`src/rtl/writeback_port_arbiter_if.sv`:
```
// writeback_port_arbiter_if: pipeline, long-latency and register-file write port signals
interface writeback_port_arbiter_if;
   logic        wb_valid;
   logic [4:0]  wb_addr;
   logic [31:0] wb_data;
   logic        wb_jal;
   logic [31:0] wb_link_addr;
   logic        lr_valid;
   logic        lr_ready;
   logic [4:0]  lr_addr;
   logic [31:0] lr_data;
   logic        wr_en;
   logic [4:0]  wr_addr;
   logic [31:0] wr_data;
   logic        JumpAndLink;
   logic [31:0] link_addr;
   logic [31:0] pending_mask;
   logic        stall_req;
   modport slave (
      input  wb_valid, wb_addr, wb_data, wb_jal, wb_link_addr, lr_valid, lr_addr, lr_data,
      output lr_ready, wr_en, wr_addr, wr_data, JumpAndLink, link_addr, pending_mask, stall_req
   );
   modport master (
      output wb_valid, wb_addr, wb_data, wb_jal, wb_link_addr, lr_valid, lr_addr, lr_data,
      input  lr_ready, wr_en, wr_addr, wr_data, JumpAndLink, link_addr, pending_mask, stall_req
   );
endinterface

```
`src/rtl/writeback_port_arbiter.sv`:
```
// writeback_port_arbiter: merges pipeline writeback and buffered long-latency results onto one write port (optional WB_LR_BYPASS_EN)
module writeback_port_arbiter #(
   parameter int DEPTH        = 4,
   parameter int STARVE_LIMIT = 8
) (
   input logic                      clk,
   input logic                      rst_n,
   writeback_port_arbiter_if.slave  bus
);
   localparam int AW = $clog2(DEPTH);
   localparam int CW = $clog2(STARVE_LIMIT + 1);
   logic [4:0]       q_addr [DEPTH];
   logic [31:0]      q_data [DEPTH];
   logic [DEPTH-1:0] vld;
   logic [AW-1:0]    rp, wp;
   logic [CW-1:0]    cnt;
   logic             stall_q;
   logic             full, empty, pipe, jal, push_hs, push, pop, byp, byp_wr;
   logic [31:0]      pm;
   // A ring slot is occupied iff its valid bit is set, so full/empty read straight off the pointers.
   assign full    = vld[wp];
   assign empty   = !vld[rp];
   assign jal     = rst_n && bus.wb_jal;
   assign pipe    = rst_n && (bus.wb_valid || bus.wb_jal);
   assign push_hs = rst_n && bus.lr_valid && !full;
   assign pop     = !pipe && !empty;
`ifdef WB_LR_BYPASS_EN
   assign byp     = push_hs && empty && !pipe;
`else
   assign byp     = 1'b0;
`endif
   assign byp_wr  = byp && bus.lr_addr != 5'd0;
   assign push    = push_hs && bus.lr_addr != 5'd0 && !byp;
   // Write port: jal, then pipeline writeback, then FIFO head, then bypassed result.
   always_comb begin
      bus.lr_ready    = !full;
      bus.wr_en       = pipe || !empty || byp_wr;
      bus.JumpAndLink = jal;
      bus.link_addr   = jal ? bus.wb_link_addr : 32'd0;
      bus.wr_addr     = jal ? 5'd31 : pipe ? bus.wb_addr : !empty ? q_addr[rp] : byp_wr ? bus.lr_addr : 5'd0;
      bus.wr_data     = jal ? bus.wb_link_addr : pipe ? bus.wb_data : !empty ? q_data[rp] : byp_wr ? bus.lr_data : 32'd0;
      bus.stall_req   = stall_q;
   end
   // Pending mask: one bit per register targeted by a buffered entry.
   always_comb begin
      pm = '0;
      for (int i = 0; i < DEPTH; i++)
         if (vld[i]) pm[q_addr[i]] = 1'b1;
      bus.pending_mask = pm;
   end
   // Entry payload storage; contents are only meaningful where vld is set.
   always_ff @(posedge clk) begin
      if (push) begin
         q_addr[wp] <= bus.lr_addr;
         q_data[wp] <= bus.lr_data;
      end
   end
   // Ring pointers and occupancy; push and pop never touch the same slot.
   always_ff @(posedge clk or negedge rst_n) begin
      if (!rst_n) begin
         vld <= '0;
         rp  <= '0;
         wp  <= '0;
      end else begin
         if (push) wp <= wp + 1'b1;
         if (pop) rp <= rp + 1'b1;
         vld <= (vld | ({{(DEPTH-1){1'b0}}, push} << wp)) & ~({{(DEPTH-1){1'b0}}, pop} << rp);
      end
   end
   // Starvation counter: a non-empty FIFO that does not pop is blocked by the pipeline.
   always_ff @(posedge clk or negedge rst_n) begin
      if (!rst_n) begin
         cnt     <= '0;
         stall_q <= 1'b0;
      end else if (pop || empty) begin
         cnt     <= '0;
         stall_q <= 1'b0;
      end else if (cnt != CW'(STARVE_LIMIT)) begin
         cnt     <= cnt + 1'b1;
         stall_q <= cnt == CW'(STARVE_LIMIT - 1);
      end
   end
endmodule
```
`src/flat_wrapper.sv`:
```
// flat-port wrapper written by rule: the top's interface ports become plain ports
module writeback_port_arbiter_flat 
#(
   parameter int DEPTH        = 4,
   parameter int STARVE_LIMIT = 8
)
  (clk, rst_n, bus_wb_valid, bus_wb_addr, bus_wb_data, bus_wb_jal, bus_wb_link_addr, bus_lr_valid, bus_lr_addr, bus_lr_data, bus_lr_ready, bus_wr_en, bus_wr_addr, bus_wr_data, bus_JumpAndLink, bus_link_addr, bus_pending_mask, bus_stall_req);
  writeback_port_arbiter_if bus_i ();
  input logic clk;
  input logic rst_n;
  input wire logic [$bits(bus_i.wb_valid)-1:0] bus_wb_valid;
  input wire logic [$bits(bus_i.wb_addr)-1:0] bus_wb_addr;
  input wire logic [$bits(bus_i.wb_data)-1:0] bus_wb_data;
  input wire logic [$bits(bus_i.wb_jal)-1:0] bus_wb_jal;
  input wire logic [$bits(bus_i.wb_link_addr)-1:0] bus_wb_link_addr;
  input wire logic [$bits(bus_i.lr_valid)-1:0] bus_lr_valid;
  input wire logic [$bits(bus_i.lr_addr)-1:0] bus_lr_addr;
  input wire logic [$bits(bus_i.lr_data)-1:0] bus_lr_data;
  output wire logic [$bits(bus_i.lr_ready)-1:0] bus_lr_ready;
  output wire logic [$bits(bus_i.wr_en)-1:0] bus_wr_en;
  output wire logic [$bits(bus_i.wr_addr)-1:0] bus_wr_addr;
  output wire logic [$bits(bus_i.wr_data)-1:0] bus_wr_data;
  output wire logic [$bits(bus_i.JumpAndLink)-1:0] bus_JumpAndLink;
  output wire logic [$bits(bus_i.link_addr)-1:0] bus_link_addr;
  output wire logic [$bits(bus_i.pending_mask)-1:0] bus_pending_mask;
  output wire logic [$bits(bus_i.stall_req)-1:0] bus_stall_req;
  assign bus_i.wb_valid = bus_wb_valid;
  assign bus_i.wb_addr = bus_wb_addr;
  assign bus_i.wb_data = bus_wb_data;
  assign bus_i.wb_jal = bus_wb_jal;
  assign bus_i.wb_link_addr = bus_wb_link_addr;
  assign bus_i.lr_valid = bus_lr_valid;
  assign bus_i.lr_addr = bus_lr_addr;
  assign bus_i.lr_data = bus_lr_data;
  assign bus_lr_ready = bus_i.lr_ready;
  assign bus_wr_en = bus_i.wr_en;
  assign bus_wr_addr = bus_i.wr_addr;
  assign bus_wr_data = bus_i.wr_data;
  assign bus_JumpAndLink = bus_i.JumpAndLink;
  assign bus_link_addr = bus_i.link_addr;
  assign bus_pending_mask = bus_i.pending_mask;
  assign bus_stall_req = bus_i.stall_req;
  writeback_port_arbiter #(.DEPTH(DEPTH), .STARVE_LIMIT(STARVE_LIMIT)) u_core (.clk(clk), .rst_n(rst_n), .bus(bus_i));
endmodule
```
`config.mk`:
```
export PLATFORM = ihp-sg13g2
export DESIGN_NAME = writeback_port_arbiter_flat
export DESIGN_NICKNAME = d
export VERILOG_FILES = /design/src/rtl/writeback_port_arbiter_if.sv /design/src/rtl/writeback_port_arbiter.sv /design/src/flat_wrapper.sv
export SDC_FILE = /design/constraint.sdc
export NUM_CORES = 1
export LEC_CHECK = 0
export BUFFER_PORTS_ARGS = -buffer_cell sg13g2_buf_2
export CORE_MARGIN = 24
export CORE_UTILIZATION = 55
export CTS_CLUSTER_DIAMETER = 100
export DETAILED_ROUTE_END_ITERATION = 10
export PLACE_DENSITY = 0.92
export REMOVE_ABC_BUFFERS = 1
export SETUP_SLACK_MARGIN = 0.02
export SLEW_MARGIN = 20
export SYNTH_ARGS = -nofsm -noshare
export SYNTH_HDL_FRONTEND = slang
export SYNTH_SLANG_ARGS = --single-unit
```
`constraint.sdc`:
```
create_clock -name clk -period 2.65 [get_ports clk]
set_input_delay 0.1325 -clock clk [delete_from_list [all_inputs] [get_ports clk]]
set_output_delay 0.1325 -clock clk [all_outputs]
set_load 0.01 [all_outputs]
```
==> Yosys cells after proc, flatten, opt, wreduce, memory -nomap -nowiden <==
Memory sizes are Yosys's and may differ from the RTL's.
Index checks and enable logic that the tools add are counted.
{ "word_totals": {"reg_bits": 13, "ramBits": 148, "inputBits": 111, "output_inout_bits": 105, "word_cells": 77, "mem_count": 2} }
{ "memory_table": {"columns": ["memory", "depth", "width", "rd", "rd_clocked_by_memory_dff", "wr", "line", "rtl"], "rows": [
  ["u_core.q_data", 4, 32, 1, 0, 1, "writeback_port_arbiter.sv:13", "logic [31:0] q_data [DEPTH];"],
  ["u_core.q_addr", 4, 5, 5, 0, 1, "writeback_port_arbiter.sv:12", "logic [4:0] q_addr [DEPTH];"]
]} }
{ "op_classes": {"add_sub_neg": 3, "magnitude_cmp": 10, "n_eq_ne": 2, "n_shift": 2, "n_mux": 29, "bitwise_logic": 6, "reduce_logical": 18} }
{ "ops": {"columns": ["operator", "n"], "rows": [
  ["32-bit 2-to-1 mux", 8],
  ["32-bit bitwise OR", 3],
  ["5-bit by 6-bit < comparator with 1-bit output (second input constant)", 4],
  ["1-bit demux with 5-bit select", 4],
  ["5-bit by 1-bit greater-or-equal comparator with 1-bit output (second input constant)", 4],
  ["5-bit 2-to-1 mux", 3],
  ["1-bit logical AND", 10],
  ["1-bit 2-to-1 mux", 10],
  ["4-bit 2-to-1 mux", 2],
  ["1-bit by 2-bit left shift with 4-bit output", 2],
  ["2-bit by 3-bit < comparator with 1-bit output (second input constant)", 2],
  ["5-bit nonzero test", 1],
  ["2-bit by 1-bit adder with 2-bit output (second input constant)", 2],
  ["4-bit by 1-bit adder with 4-bit output (second input constant)", 1],
  ["4-bit AND", 1],
  ["1-bit binary-select mux with 2-bit select", 2],
  ["4-bit by 3-bit == test with 1-bit output (second input constant)", 1],
  ["4-bit != test (second input constant)", 1],
  ["4-bit inverter", 1],
  ["4-bit bitwise OR", 1],
  ["1-bit logical NOT", 3],
  ["1-bit logical OR", 3],
  ["2-bit nonzero test", 1]
]} }

==> Depth between registers and ports, before layout <==
Gate-level depths: netlist of run 1.
An unclocked memory read counts as a cell.
{ "logic_depth": {"depth_word": 12, "mapped_depth": 7, "mapped_depth_nobuf": 4} }

==> Least setup slack after synthesis of run 1 <==
OpenSTA, ideal clock, no wires.
{ "synth_timing": {"path_kind": "reg-to-reg", "start": "register u_core.wp[0]", "end": "memory u_core.q_data[2][12]", "setup_ps": 122, "arrival_ps": 1113, "required_ps": 2528, "path_slack_ps": 1415, "path_stages_with_launch": 7, "n_path_buf": 3, "synth_period_minus_slack_ps": 1235, "path_cell_list": "dfrbpq_1 > mux4_1 > buf_4 > nor4_2 > buf_8 > buf_8 > mux2_1"} }
{ "synth_between": {"elab_chain_len": 7} }
{ "synth_rtl": {"columns": ["element", "line", "rtl"], "rows": [
  ["from (decl)", "writeback_port_arbiter.sv:15", "logic [AW-1:0] rp, wp;"],
  ["from (signal assigned)", "writeback_port_arbiter.sv:65", "if (push) wp <= wp + 1'b1;"],
  ["1-bit binary-select mux with 2-bit select", "writeback_port_arbiter.sv:21", "assign full = vld[wp];"],
  ["1-bit 2-to-1 mux (not written as such)", "writeback_port_arbiter.sv:21", null],
  ["1-bit logical NOT", "writeback_port_arbiter.sv:25", "assign push_hs = rst_n && bus.lr_valid && !full;"],
  ["1-bit logical AND", "writeback_port_arbiter.sv:25", null],
  ["1-bit logical AND", "writeback_port_arbiter.sv:33", "assign push = push_hs && bus.lr_addr != 5'd0 && !byp;"],
  ["1-bit 2-to-1 mux", "writeback_port_arbiter.sv:53", "if (push) begin"],
  ["1-bit 2-to-1 mux (not written as such)", "writeback_port_arbiter.sv:55", "q_data[wp] <= bus.lr_data;"],
  ["to (decl)", "writeback_port_arbiter.sv:13", null]
]} }
Several ways; a longest one is shown, not always the timed one. The select of a mux whose other input is x is not followed.

==> Worst setup path in the final report of run 1 <==
{ "layout_timing": {"start": "register u_core.rp[1]", "end": "output bus_wr_data[12]"} }
{ "layout_between": {"elab_chain_len": 5, "elab_cells_between_ends": 6} }
{ "layout_rtl": {"columns": ["element", "line", "rtl"], "rows": [
  ["from (decl)", "writeback_port_arbiter.sv:15", null],
  ["from (signal assigned)", "writeback_port_arbiter.sv:66", "if (pop) rp <= rp + 1'b1;"],
  ["1-bit binary-select mux with 2-bit select", "writeback_port_arbiter.sv:22", "assign empty = !vld[rp];"],
  ["1-bit 2-to-1 mux (not written as such)", "writeback_port_arbiter.sv:22", null],
  ["32-bit 2-to-1 mux (*) (3 in a row)", "writeback_port_arbiter.sv:41", "bus.wr_data = jal ? bus.wb_link_addr : pipe ? bus.wb_data : !empty ? q_data[rp] : byp_wr ? bus.lr_data : 32'd0 ..."],
  ["to (decl)", "flat_wrapper.sv:22", "output wire logic [$bits(bus_i.wr_data)-1:0] bus_wr_data;"]
]} }
Every way passes the cells marked *; elsewhere a longest branch is shown, timed or not. The select of a mux whose other input is x is not followed.

==> flow_metrics.env, run 1 <==
export IMPL_synth_top_cell_area_share=0.483
export IMPL_nFillCells=1165
export IMPL_hold_path_end="u_core.rp[0]"
export IMPL_ff2ff_setup_slack_ns=0.74
export IMPL_start_kind="register"
export IMPL_gr_total_overflow=0
export IMPL_drt_first_pass_iters=5
export IMPL_period_share=0.854
export IMPL_tritoncts="built"
export IMPL_grt_pass1_wl_um=58600
export IMPL_whs_path_depth=4
export IMPL_ys_types=30
export IMPL_drc=0
export IMPL_hold_viol=0
export IMPL_n_antenna_cell=0
export IMPL_crit_type="register to output pin"
export IMPL_slew_headroom=0.717
export IMPL_syn_instance_count=818
export IMPL_r2r_end="u_core.q_addr[0][3]"
export IMPL_crit_fanout=8
export IMPL_synth_area_leaders="dfrbpq_1 48%, mux2_1 17%, mux4_1 7.7%, a22oi_1 4.6%, buf_1 2.6%"
export IMPL_die_w_um=220
export IMPL_violations="max-fanout violations"
export IMPL_core_area_um2=28700
export IMPL_synth_area_per_cell_um2=20.0
export IMPL_clock_latency_ns=0.37
export IMPL_numCtsBuffers=49
export IMPL_grt_total_usage=0.106
export IMPL_maxCapViolCount=0
export IMPL_ctsRootBufferMaster="buf_8"
export IMPL_fmax_mhz=442
export IMPL_wl_metal4_um=1590
export IMPL_synth_area_um2=16300
export IMPL_metal2_length_um=20400
export IMPL_status="finished with violations"
export IMPL_yosys_area_top_type="dfrbpq_1"
export IMPL_clockBufferDepth=3
export IMPL_num_vias=7588
export IMPL_tightest_slew_ns=0.710
export IMPL_leakagePower_nw=651
export IMPL_end_kind="output pin"
export IMPL_synthToLayoutAreaGrowth_pct=28.8
export IMPL_start_util=0.570
export IMPL_fin_worst_skew_ns=0.00769
export IMPL_cts_clk_slew_worst_paths_ns=0.02
export IMPL_drv_fanout=1
export IMPL_power_density_nw_per_um2=548
export IMPL_wl_per_cell_um=31.7
export IMPL_ir_drop_uv=5780
export IMPL_final_nets=1354
export IMPL_final_antenna_net_count=0
export IMPL_rows=44
export IMPL_min_from="bus_wb_jal"
export IMPL_pin_count=216
export IMPL_vias_per_cell=6.11
export IMPL_metal3_wirelength_um=17200
export IMPL_gp_congestion=0.591
export IMPL_sequentialPowerShare=0.475
export IMPL_dieHeight_um=220
export IMPL_final_common_cell="buf_2"
export IMPL_ys_ff_latch=161
export IMPL_p_int_w=0.00855
export IMPL_hold_path_class="input pin to register"
export IMPL_grt_max_degree=17
export IMPL_yosysWarnings=1
export IMPL_p_sw_frac=0.259
export IMPL_fin_crit_ns=2.26
export IMPL_portBuffers=215
export IMPL_drt_iter0_markers=458
export IMPL_grt_pass1_vias=7855
export IMPL_clkPwrFrac=0.224
export IMPL_num_tap_cells=0
export IMPL_postCtsSetupBuffers=0
export IMPL_dpl_hpwl_um=28600
export IMPL_routed_wl_um=39400
export IMPL_ys_flop_type="dfrbpq_1"
export IMPL_worstPathArrival_ns=2.13
export IMPL_holdWs_ns=0.123
export IMPL_post_cts_resized=0
export IMPL_die_area_um2=48600
export IMPL_grt_antenna_before_repair=0
export IMPL_r2r_start="u_core.wp[0]"
export IMPL_clkSinkCount=161
export IMPL_power_switching_w=0.00299
export IMPL_drive_gt1_frac=0.222
export IMPL_cts_max_level=5
export IMPL_reg2reg_depth=6
export IMPL_final_cell_mix="220 x buf_2, 161 x dfrbpq_1, 156 x mux2_1"
export IMPL_fin_util=0.735
export IMPL_tns_ns=0
export IMPL_ys_seq_area_frac=0.483
export IMPL_rsz0062_at_grt="false"
export IMPL_drv_slew=0
export IMPL_crit_required_ns=2.52
export IMPL_comb_power_share=0.301
export IMPL_setup_viol=0
==> state kept, by name (all words and copies together) (netlist names) <==
register and count:
u_core.q_data 128, u_core.q_addr 20, u_core.cnt 4, u_core.vld 4
u_core.rp 2, u_core.wp 2, u_core.bus.stall_req 1
==> routing by layer <==
| metal | part of all wire | vias up | global-route usage |
|---|---|---|---|
| Metal1 | - | 3777 | - |
| Metal2 | 0.52 | 3485 | 0.267 |
| Metal3 | 0.44 | 310 | 0.167 |
| Metal4 | 0.040 | 16 | 0.00200 |
| Metal5 | 0.0030 | - | 0 |
==> logic make-up after synthesis <==
| family | after synthesis | share of synthesized area |
|---|---|---|
| AOI/OAI and AO/OA | 156 | 0.0953 |
| other | 1 | 0.000444 |
| xor gates and xnor gates | 5 | 0.00444 |
| buffers and inverters | 138 | 0.0724 |
| DFF | 161 | 0.483 |
| muxes | 189 | 0.250 |
| and+or+nand+nor | 168 | 0.0948 |
==> Yosys cell counts, types with 5 or more instances <==
cell type,instances
a21o_1,5
a21oi_1,38
a22oi_1,70
and2_1,46
and3_1,11
buf_1,58
buf_2,10
buf_4,6
buf_8,13
dfrbpq_1,161
inv_1,51
mux2_1,156
mux4_1,33
nand2_1,42
nand2b_1,7
nor2_1,8
nor2b_1,13
nor3_1,23
o21ai_1,43
==> cell type report <==
type | count | area [um^2] | share of cell area
inverter | 51 | 278 | 0.0132
tie | 148 | 1070 | 0.0510
clock inverter | 1 | 5.44 | 0.000259
sequential | 161 | 7890 | 0.375
timing repair buffer | 314 | 3040 | 0.144
clock buffer | 49 | 1500 | 0.0714
multi-input combinational | 518 | 7270 | 0.345
==> power groups by stage <==
stage | Clock (W) | Combinational, W | Sequential [W]
finish | 0.00259 | 0.00347 | 0.00548
global route | 0.00271 | 0.00373 | 0.00557
CTS | 0.00261 | 0.00345 | 0.00548
detailed placement | 0 | 0.00334 | 0.00547
global placement | 0 | 0.00327 | 0.00543
floorplan | 0 | 0.00243 | 0.00539
==> through the flow <==
step	worst slack, ns	cell area (um^2)	cells	total power, W
2_1_floorplan	0.0720	16500	878	0.00782
3_3_place_gp	0.837	18900	1154	0.00871
3_5_place_dp	0.797	18900	1154	0.00882
4_1_cts	0.374	21100	1242	0.0115
5_1_grt	0.197	21100	1242	0.0120
6_report	0.387	21100	1242	0.0115
==> what timing repair did <==
item | in CTS | in global routing
hold buffers | 38 | 0
endpoints found under the setup margin | 0 | 0
hold endpoints to repair | 146 | 0
==> critical path, cell delays in order, from the launching register on <==
cell and delay [ns]:
dfrbpq_1 0.30, buf_1 0.21, mux2_1 0.17, mux2_1 0.14, nand2_1 0.42, buf_1 0.25, o21ai_1 0.14, buf_2 0.12
==> worst max path at each step <==
stage,startpoint,endpoint,cells past startpoint
after global routing,u_core.rp[1],bus_wr_data[19],7
after CTS,u_core.rp[1],bus_wr_data[9],7
after detailed placement,u_core.wp[0],u_core.q_data[3][26],5
after floorplan,u_core.rp[1],bus_wr_data[0],4
final,u_core.rp[1],bus_wr_data[12],7
after global placement,u_core.rp[1],bus_wr_data[20],7
Power figures use the tool's default switching activity.
==> run 2, diff against run 1 <==
==> constraint.sdc (replaced) <==
create_clock -name clk -period 2.65 [get_ports clk]
set_input_delay 0.265 -clock clk [delete_from_list [all_inputs] [get_ports clk]]
set_output_delay 0.265 -clock clk [all_outputs]
set_load 0.01 [all_outputs]
==> flow_metrics.env, run 2 (same netlist as run 1, synthesis figures left out) <==
export IMPL_power_density_nw_per_um2=559
export IMPL_drive_gt1_frac=0.233
export IMPL_maxCapViolCount=0
export IMPL_grt_antenna_before_repair=0
export IMPL_fin_crit_ns=2.36
export IMPL_core_area_um2=28700
export IMPL_synthToLayoutAreaGrowth_pct=25.0
export IMPL_rsz0062_at_grt="false"
export IMPL_status="finished with violations"
export IMPL_comb_power_share=0.296
export IMPL_fmax_mhz=424
export IMPL_dieHeight_um=220
export IMPL_pin_count=216
export IMPL_leakagePower_nw=677
export IMPL_clkSinkCount=161
export IMPL_hold_viol=0
export IMPL_place_area_um2=18900
export IMPL_hold_path_class="input pin to register"
export IMPL_grt_pass1_vias=7560
export IMPL_fin_worst_skew_ns=0.00677
export IMPL_final_nets=1314
export IMPL_grt_pass1_wl_um=55100
export IMPL_power_switching_w=0.00290
export IMPL_grt_use_metal4=0.00209
export IMPL_p_sw_frac=0.254
export IMPL_drv_fanout=1
export IMPL_p_int_w=0.00852
export IMPL_cts_hold_buf=0
export IMPL_largest_reg_flops=128
export IMPL_wl_metal4_um=1450
export IMPL_gp_congestion=0.603
export IMPL_slew_headroom=0.749
export IMPL_crit_required_ns=2.38
export IMPL_top_usage_layer="Metal2"
export IMPL_num_vias=7344
export IMPL_metal3_wirelength_um=16400
export IMPL_post_cts_resized=0
export IMPL_vias_per_cell=6.11
export IMPL_violations="max-fanout violations"
export IMPL_tightest_slew_ns=0.629
export IMPL_tritoncts="built"
export IMPL_period_share=0.891
export IMPL_drv_slew=0
export IMPL_crit_type="register to output pin"
export IMPL_postCtsSetupBuffers=0
export IMPL_ir_drop_uv=10400
export IMPL_rows=44
export IMPL_cts_max_level=5
export IMPL_routed_wl_um=37200
export IMPL_drc=0
export IMPL_final_cell_mix="224 x buf_2, 161 x dfrbpq_1, 156 x mux2_1"
export IMPL_drt_iter0_markers=515
export IMPL_fin_util=0.713
export IMPL_largest_registers="u_core.q_data (128), u_core.q_addr (20)"
export IMPL_grt_total_usage=0.0999
export IMPL_portBuffers=215
export IMPL_grt_max_degree=17
export IMPL_worstPathArrival_ns=2.10
export IMPL_wl_per_cell_um=31.0
export IMPL_end_kind="output pin"
export IMPL_start_util=0.570
export IMPL_tns_ns=0
export IMPL_dpl_hpwl_um=28700
export IMPL_final_antenna_net_count=0
export IMPL_clockBufferDepth=3
export IMPL_die_w_um=220
export IMPL_clkPwrFrac=0.227
export IMPL_num_tap_cells=0
export IMPL_numCtsBuffers=49
export IMPL_top_register="u_core.q_data"
export IMPL_metal2_length_um=19300
export IMPL_use_metal3=0.159
export IMPL_grt_util_metal2=0.248
export IMPL_crit_fanout=8
export IMPL_sequentialPowerShare=0.477
export IMPL_n_antenna_cell=0
export IMPL_die_area_um2=48600
export IMPL_start_kind="register"
export IMPL_setup_viol=0
export IMPL_clock_latency_ns=0.37
export IMPL_drt_first_pass_iters=4
export IMPL_fin_area_um2=20400
export IMPL_ctsRootBufferMaster="buf_8"
export IMPL_gr_total_overflow=0
export IMPL_final_common_cell="buf_2"
export IMPL_cts_clk_slew_worst_paths_ns=0.03
==> run 2: cell count changes in the layout (fill, tap and decap cells not counted) <==
cell,change
buf_2,+4
dlygate4sd3_1,-38
buf_4,-1
buf_8,+1
buf_1,-6
==> run 2: area by class of cell <==
cell class / instances / area (um^2)
multi-input combinational: 518 / 7270
tie: 148 / 1070
fill: 1209 / 8220
inverter: 51 / 278
sequential: 161 / 7890
timing repair buffer: 274 / 2420
clock inverter: 1 / 5.44
clock buffer: 49 / 1500
==> run 2: worst max-delay path, stage by stage, from the launching register on <==
cell and delay [ns]:
dfrbpq_1 0.30, buf_2 0.20, mux2_1 0.16, mux2_1 0.14, nand2_1 0.41, buf_1 0.25, o21ai_1 0.14, buf_2 0.12
==> run 2: path summary, 6_finish.rpt <==
path                                      start                    to  slack (ns)  depth (start not counted)
hold / removal                  bus_lr_data[14]  u_core.q_data[2][14]        0.11                          2
setup / recovery                   u_core.rp[1]        bus_wr_data[8]        0.29                          7
setup reg to reg                   u_core.wp[0]   u_core.q_data[0][8]        0.64                          6
hold reg to reg            u_core.q_data[1][25]  u_core.q_data[1][25]        0.31                          1
min in group asynchronous                 rst_n          u_core.wp[1]        0.13                          1
max in group asynchronous                 rst_n         u_core.vld[1]        2.24                          2
==> run 2: power by group through the flow <==
stage	clock network, W	registers, W	logic (W)
after floorplan	0	0.00539	0.00243
after global placement	0	0.00541	0.00327
after detailed placement	0	0.00547	0.00334
after CTS	0.00261	0.00545	0.00338
after global routing	0.00273	0.00554	0.00365
final	0.00260	0.00545	0.00338
==> run 2: per-stage QoR <==
step	cells	hold WS (ns)	power, W	setup slack, ns
3_5_place_dp	1152	0.303	0.00881	0.603
6_report	1202	0.105	0.0114	0.289
4_1_cts	1202	0.0833	0.0114	0.200
5_1_grt	1202	0.0757	0.0119	0.0517
2_1_floorplan	878	0.281	0.00782	-0.0605
3_3_place_gp	1152	0.295	0.00868	0.643
==> run 2: layer usage <==
metal	up-vias	part of all wire
Metal2	3350	0.52
Metal1	3708	-
Metal5	-	0.0011
Metal3	278	0.44
Metal4	8	0.039
==> run 3, diff against run 2 <==
CORE_ASPECT_RATIO = 1.4   (was unset)
==> flow_metrics.env, run 3 (same netlist as run 1, synthesis figures left out) <==
export IMPL_end_kind="output pin"
export IMPL_postCtsSetupBuffers=0
export IMPL_vias_per_cell=6.28
export IMPL_top_register="u_core.q_data"
export IMPL_fin_util=0.700
export IMPL_clkSinkCount=161
export IMPL_rows=53
export IMPL_num_vias=7535
export IMPL_clkPwrFrac=0.225
export IMPL_setup_viol=0
export IMPL_drv_slew=0
export IMPL_crit_type="register to output pin"
export IMPL_crit_required_ns=2.38
export IMPL_drv_fanout=1
export IMPL_setup_slack_ns=0.400
export IMPL_nFillCells=1285
export IMPL_cts_max_level=5
export IMPL_final_common_cell="buf_2"
export IMPL_drive_gt1_frac=0.229
export IMPL_tritoncts="built"
export IMPL_ctsRootBufferMaster="buf_8"
export IMPL_largest_reg_flops=128
export IMPL_numCtsBuffers=49
export IMPL_clock_latency_ns=0.37
export IMPL_drt_iter0_markers=501
export IMPL_clockBufferDepth=3
export IMPL_leakagePower_nw=704
export IMPL_cts_hold_buf=0
export IMPL_fmax_mhz=445
export IMPL_die_area_um2=48800
export IMPL_tightest_slew_ns=0.667
export IMPL_comb_power_share=0.298
export IMPL_post_cts_resized=0
export IMPL_portBuffers=215
export IMPL_power_switching_w=0.00295
export IMPL_pin_count=216
export IMPL_drt_first_pass_iters=5
export IMPL_p_sw_frac=0.257
export IMPL_grt_pass1_wl_um=57000
export IMPL_worstPathArrival_ns=1.98
export IMPL_final_cell_mix="221 x buf_2, 161 x dfrbpq_1, 156 x mux2_1"
export IMPL_gp_congestion=0.560
export IMPL_wl_per_cell_um=31.9
export IMPL_cpLargestDelayFamily="buffers and inverters"
export IMPL_grt_max_degree=17
export IMPL_path_cells="buf_1 > buf_2 > buf_1 > mux4_1 > inv_1 > o21ai_1 > buf_2"
export IMPL_crit_buf_inv=5
export IMPL_dieHeight_um=252
export IMPL_critical_path_max_stage_delay_ns=0.31
export IMPL_post_place_ws_ns=0.691
export IMPL_p_int_w=0.00852
export IMPL_fin_worst_skew_ns=0.0115
export IMPL_drc=0
export IMPL_final_antenna_net_count=0
export IMPL_grt_antenna_before_repair=0
export IMPL_period_share=0.849
export IMPL_largest_registers="u_core.q_data (128), u_core.q_addr (20)"
export IMPL_gr_total_overflow=0
export IMPL_cts_clk_slew_worst_paths_ns=0.03
export IMPL_maxCapViolCount=0
export IMPL_final_nets=1312
export IMPL_sequentialPowerShare=0.476
export IMPL_ir_drop_uv=11800
export IMPL_grt_total_usage=0.104
export IMPL_hold_path_class="input pin to async pin"
export IMPL_violations="max-fanout violations"
export IMPL_fin_crit_ns=2.25
export IMPL_start_kind="register"
export IMPL_grt_pass1_vias=7613
export IMPL_power_density_nw_per_um2=562
export IMPL_rsz0062_at_grt="false"
export IMPL_status="finished with violations"
export IMPL_worst_path_max_delay_cell="mux4_1"
export IMPL_place_area_um2=18900
export IMPL_crit_fanout=8
export IMPL_n_antenna_cell=0
export IMPL_hold_viol=0
export IMPL_dpl_hpwl_um=29900
export IMPL_start_util=0.561
export IMPL_num_tap_cells=0
export IMPL_synthToLayoutAreaGrowth_pct=24.8
export IMPL_die_w_um=194
export IMPL_routed_wl_um=38300
export IMPL_fin_area_um2=20400
export IMPL_core_area_um2=29100
export IMPL_slew_headroom=0.734
==> run 3: final cells by class <==
class / instances / area, um^2 / area share
sequential: 161 / 7890 / 0.387
multi-input combinational: 518 / 7270 / 0.356
timing repair buffer: 272 / 2380 / 0.116
clock buffer: 49 / 1500 / 0.0738
tie: 148 / 1070 / 0.0527
inverter: 51 / 278 / 0.0136
clock inverter: 1 / 5.44 / 0.000267
==> run 3: final timing paths <==
kind                                     start                  end  slack (ns)  cells after the start
min reg2reg                u_core.q_addr[0][3]  u_core.q_addr[0][3]        0.31                      1
min in group clk                bus_lr_data[4]  u_core.q_data[0][4]        0.12                      2
max reg2reg                       u_core.wp[0]  u_core.q_data[1][9]        0.71                      6
min                                      rst_n         u_core.wp[0]        0.12                      1
max                               u_core.rp[1]       bus_wr_data[0]        0.40                      7
max in group asynchronous                rst_n        u_core.vld[0]        2.25                      2
==> run 3: metal layers <==
layer / track usage / vias up / wire (um)
Metal4: 0.00312 / 4 / 2260
Metal3: 0.145 / 363 / 15200
Metal2: 0.283 / 3458 / 20800
Metal5: 0 / - / 8
Metal1: - / 3710 / -
==> run 3: metrics by stage <==
stage               cells  total power [W]  TNS, ns  hold WS [ns]
CTS                  1200           0.0115        0        0.0922
detailed placement   1150          0.00882        0         0.300
floorplan             878          0.00782    -1.94         0.281
global placement     1150          0.00867        0         0.294
global route         1200           0.0119        0        0.0809
finish               1200           0.0115        0         0.116
==> run 3: power groups by stage <==
| stage | Sequential [W] | Combinational, W | Clock, W |
|---|---|---|---|
| 2_1_floorplan | 0.00539 | 0.00243 | 0 |
| 3_3_place_gp | 0.00541 | 0.00326 | 0 |
| 3_5_place_dp | 0.00547 | 0.00335 | 0 |
| 4_1_cts | 0.00546 | 0.00340 | 0.00259 |
| 5_1_grt | 0.00555 | 0.00368 | 0.00270 |
| 6_report | 0.00546 | 0.00342 | 0.00258 |
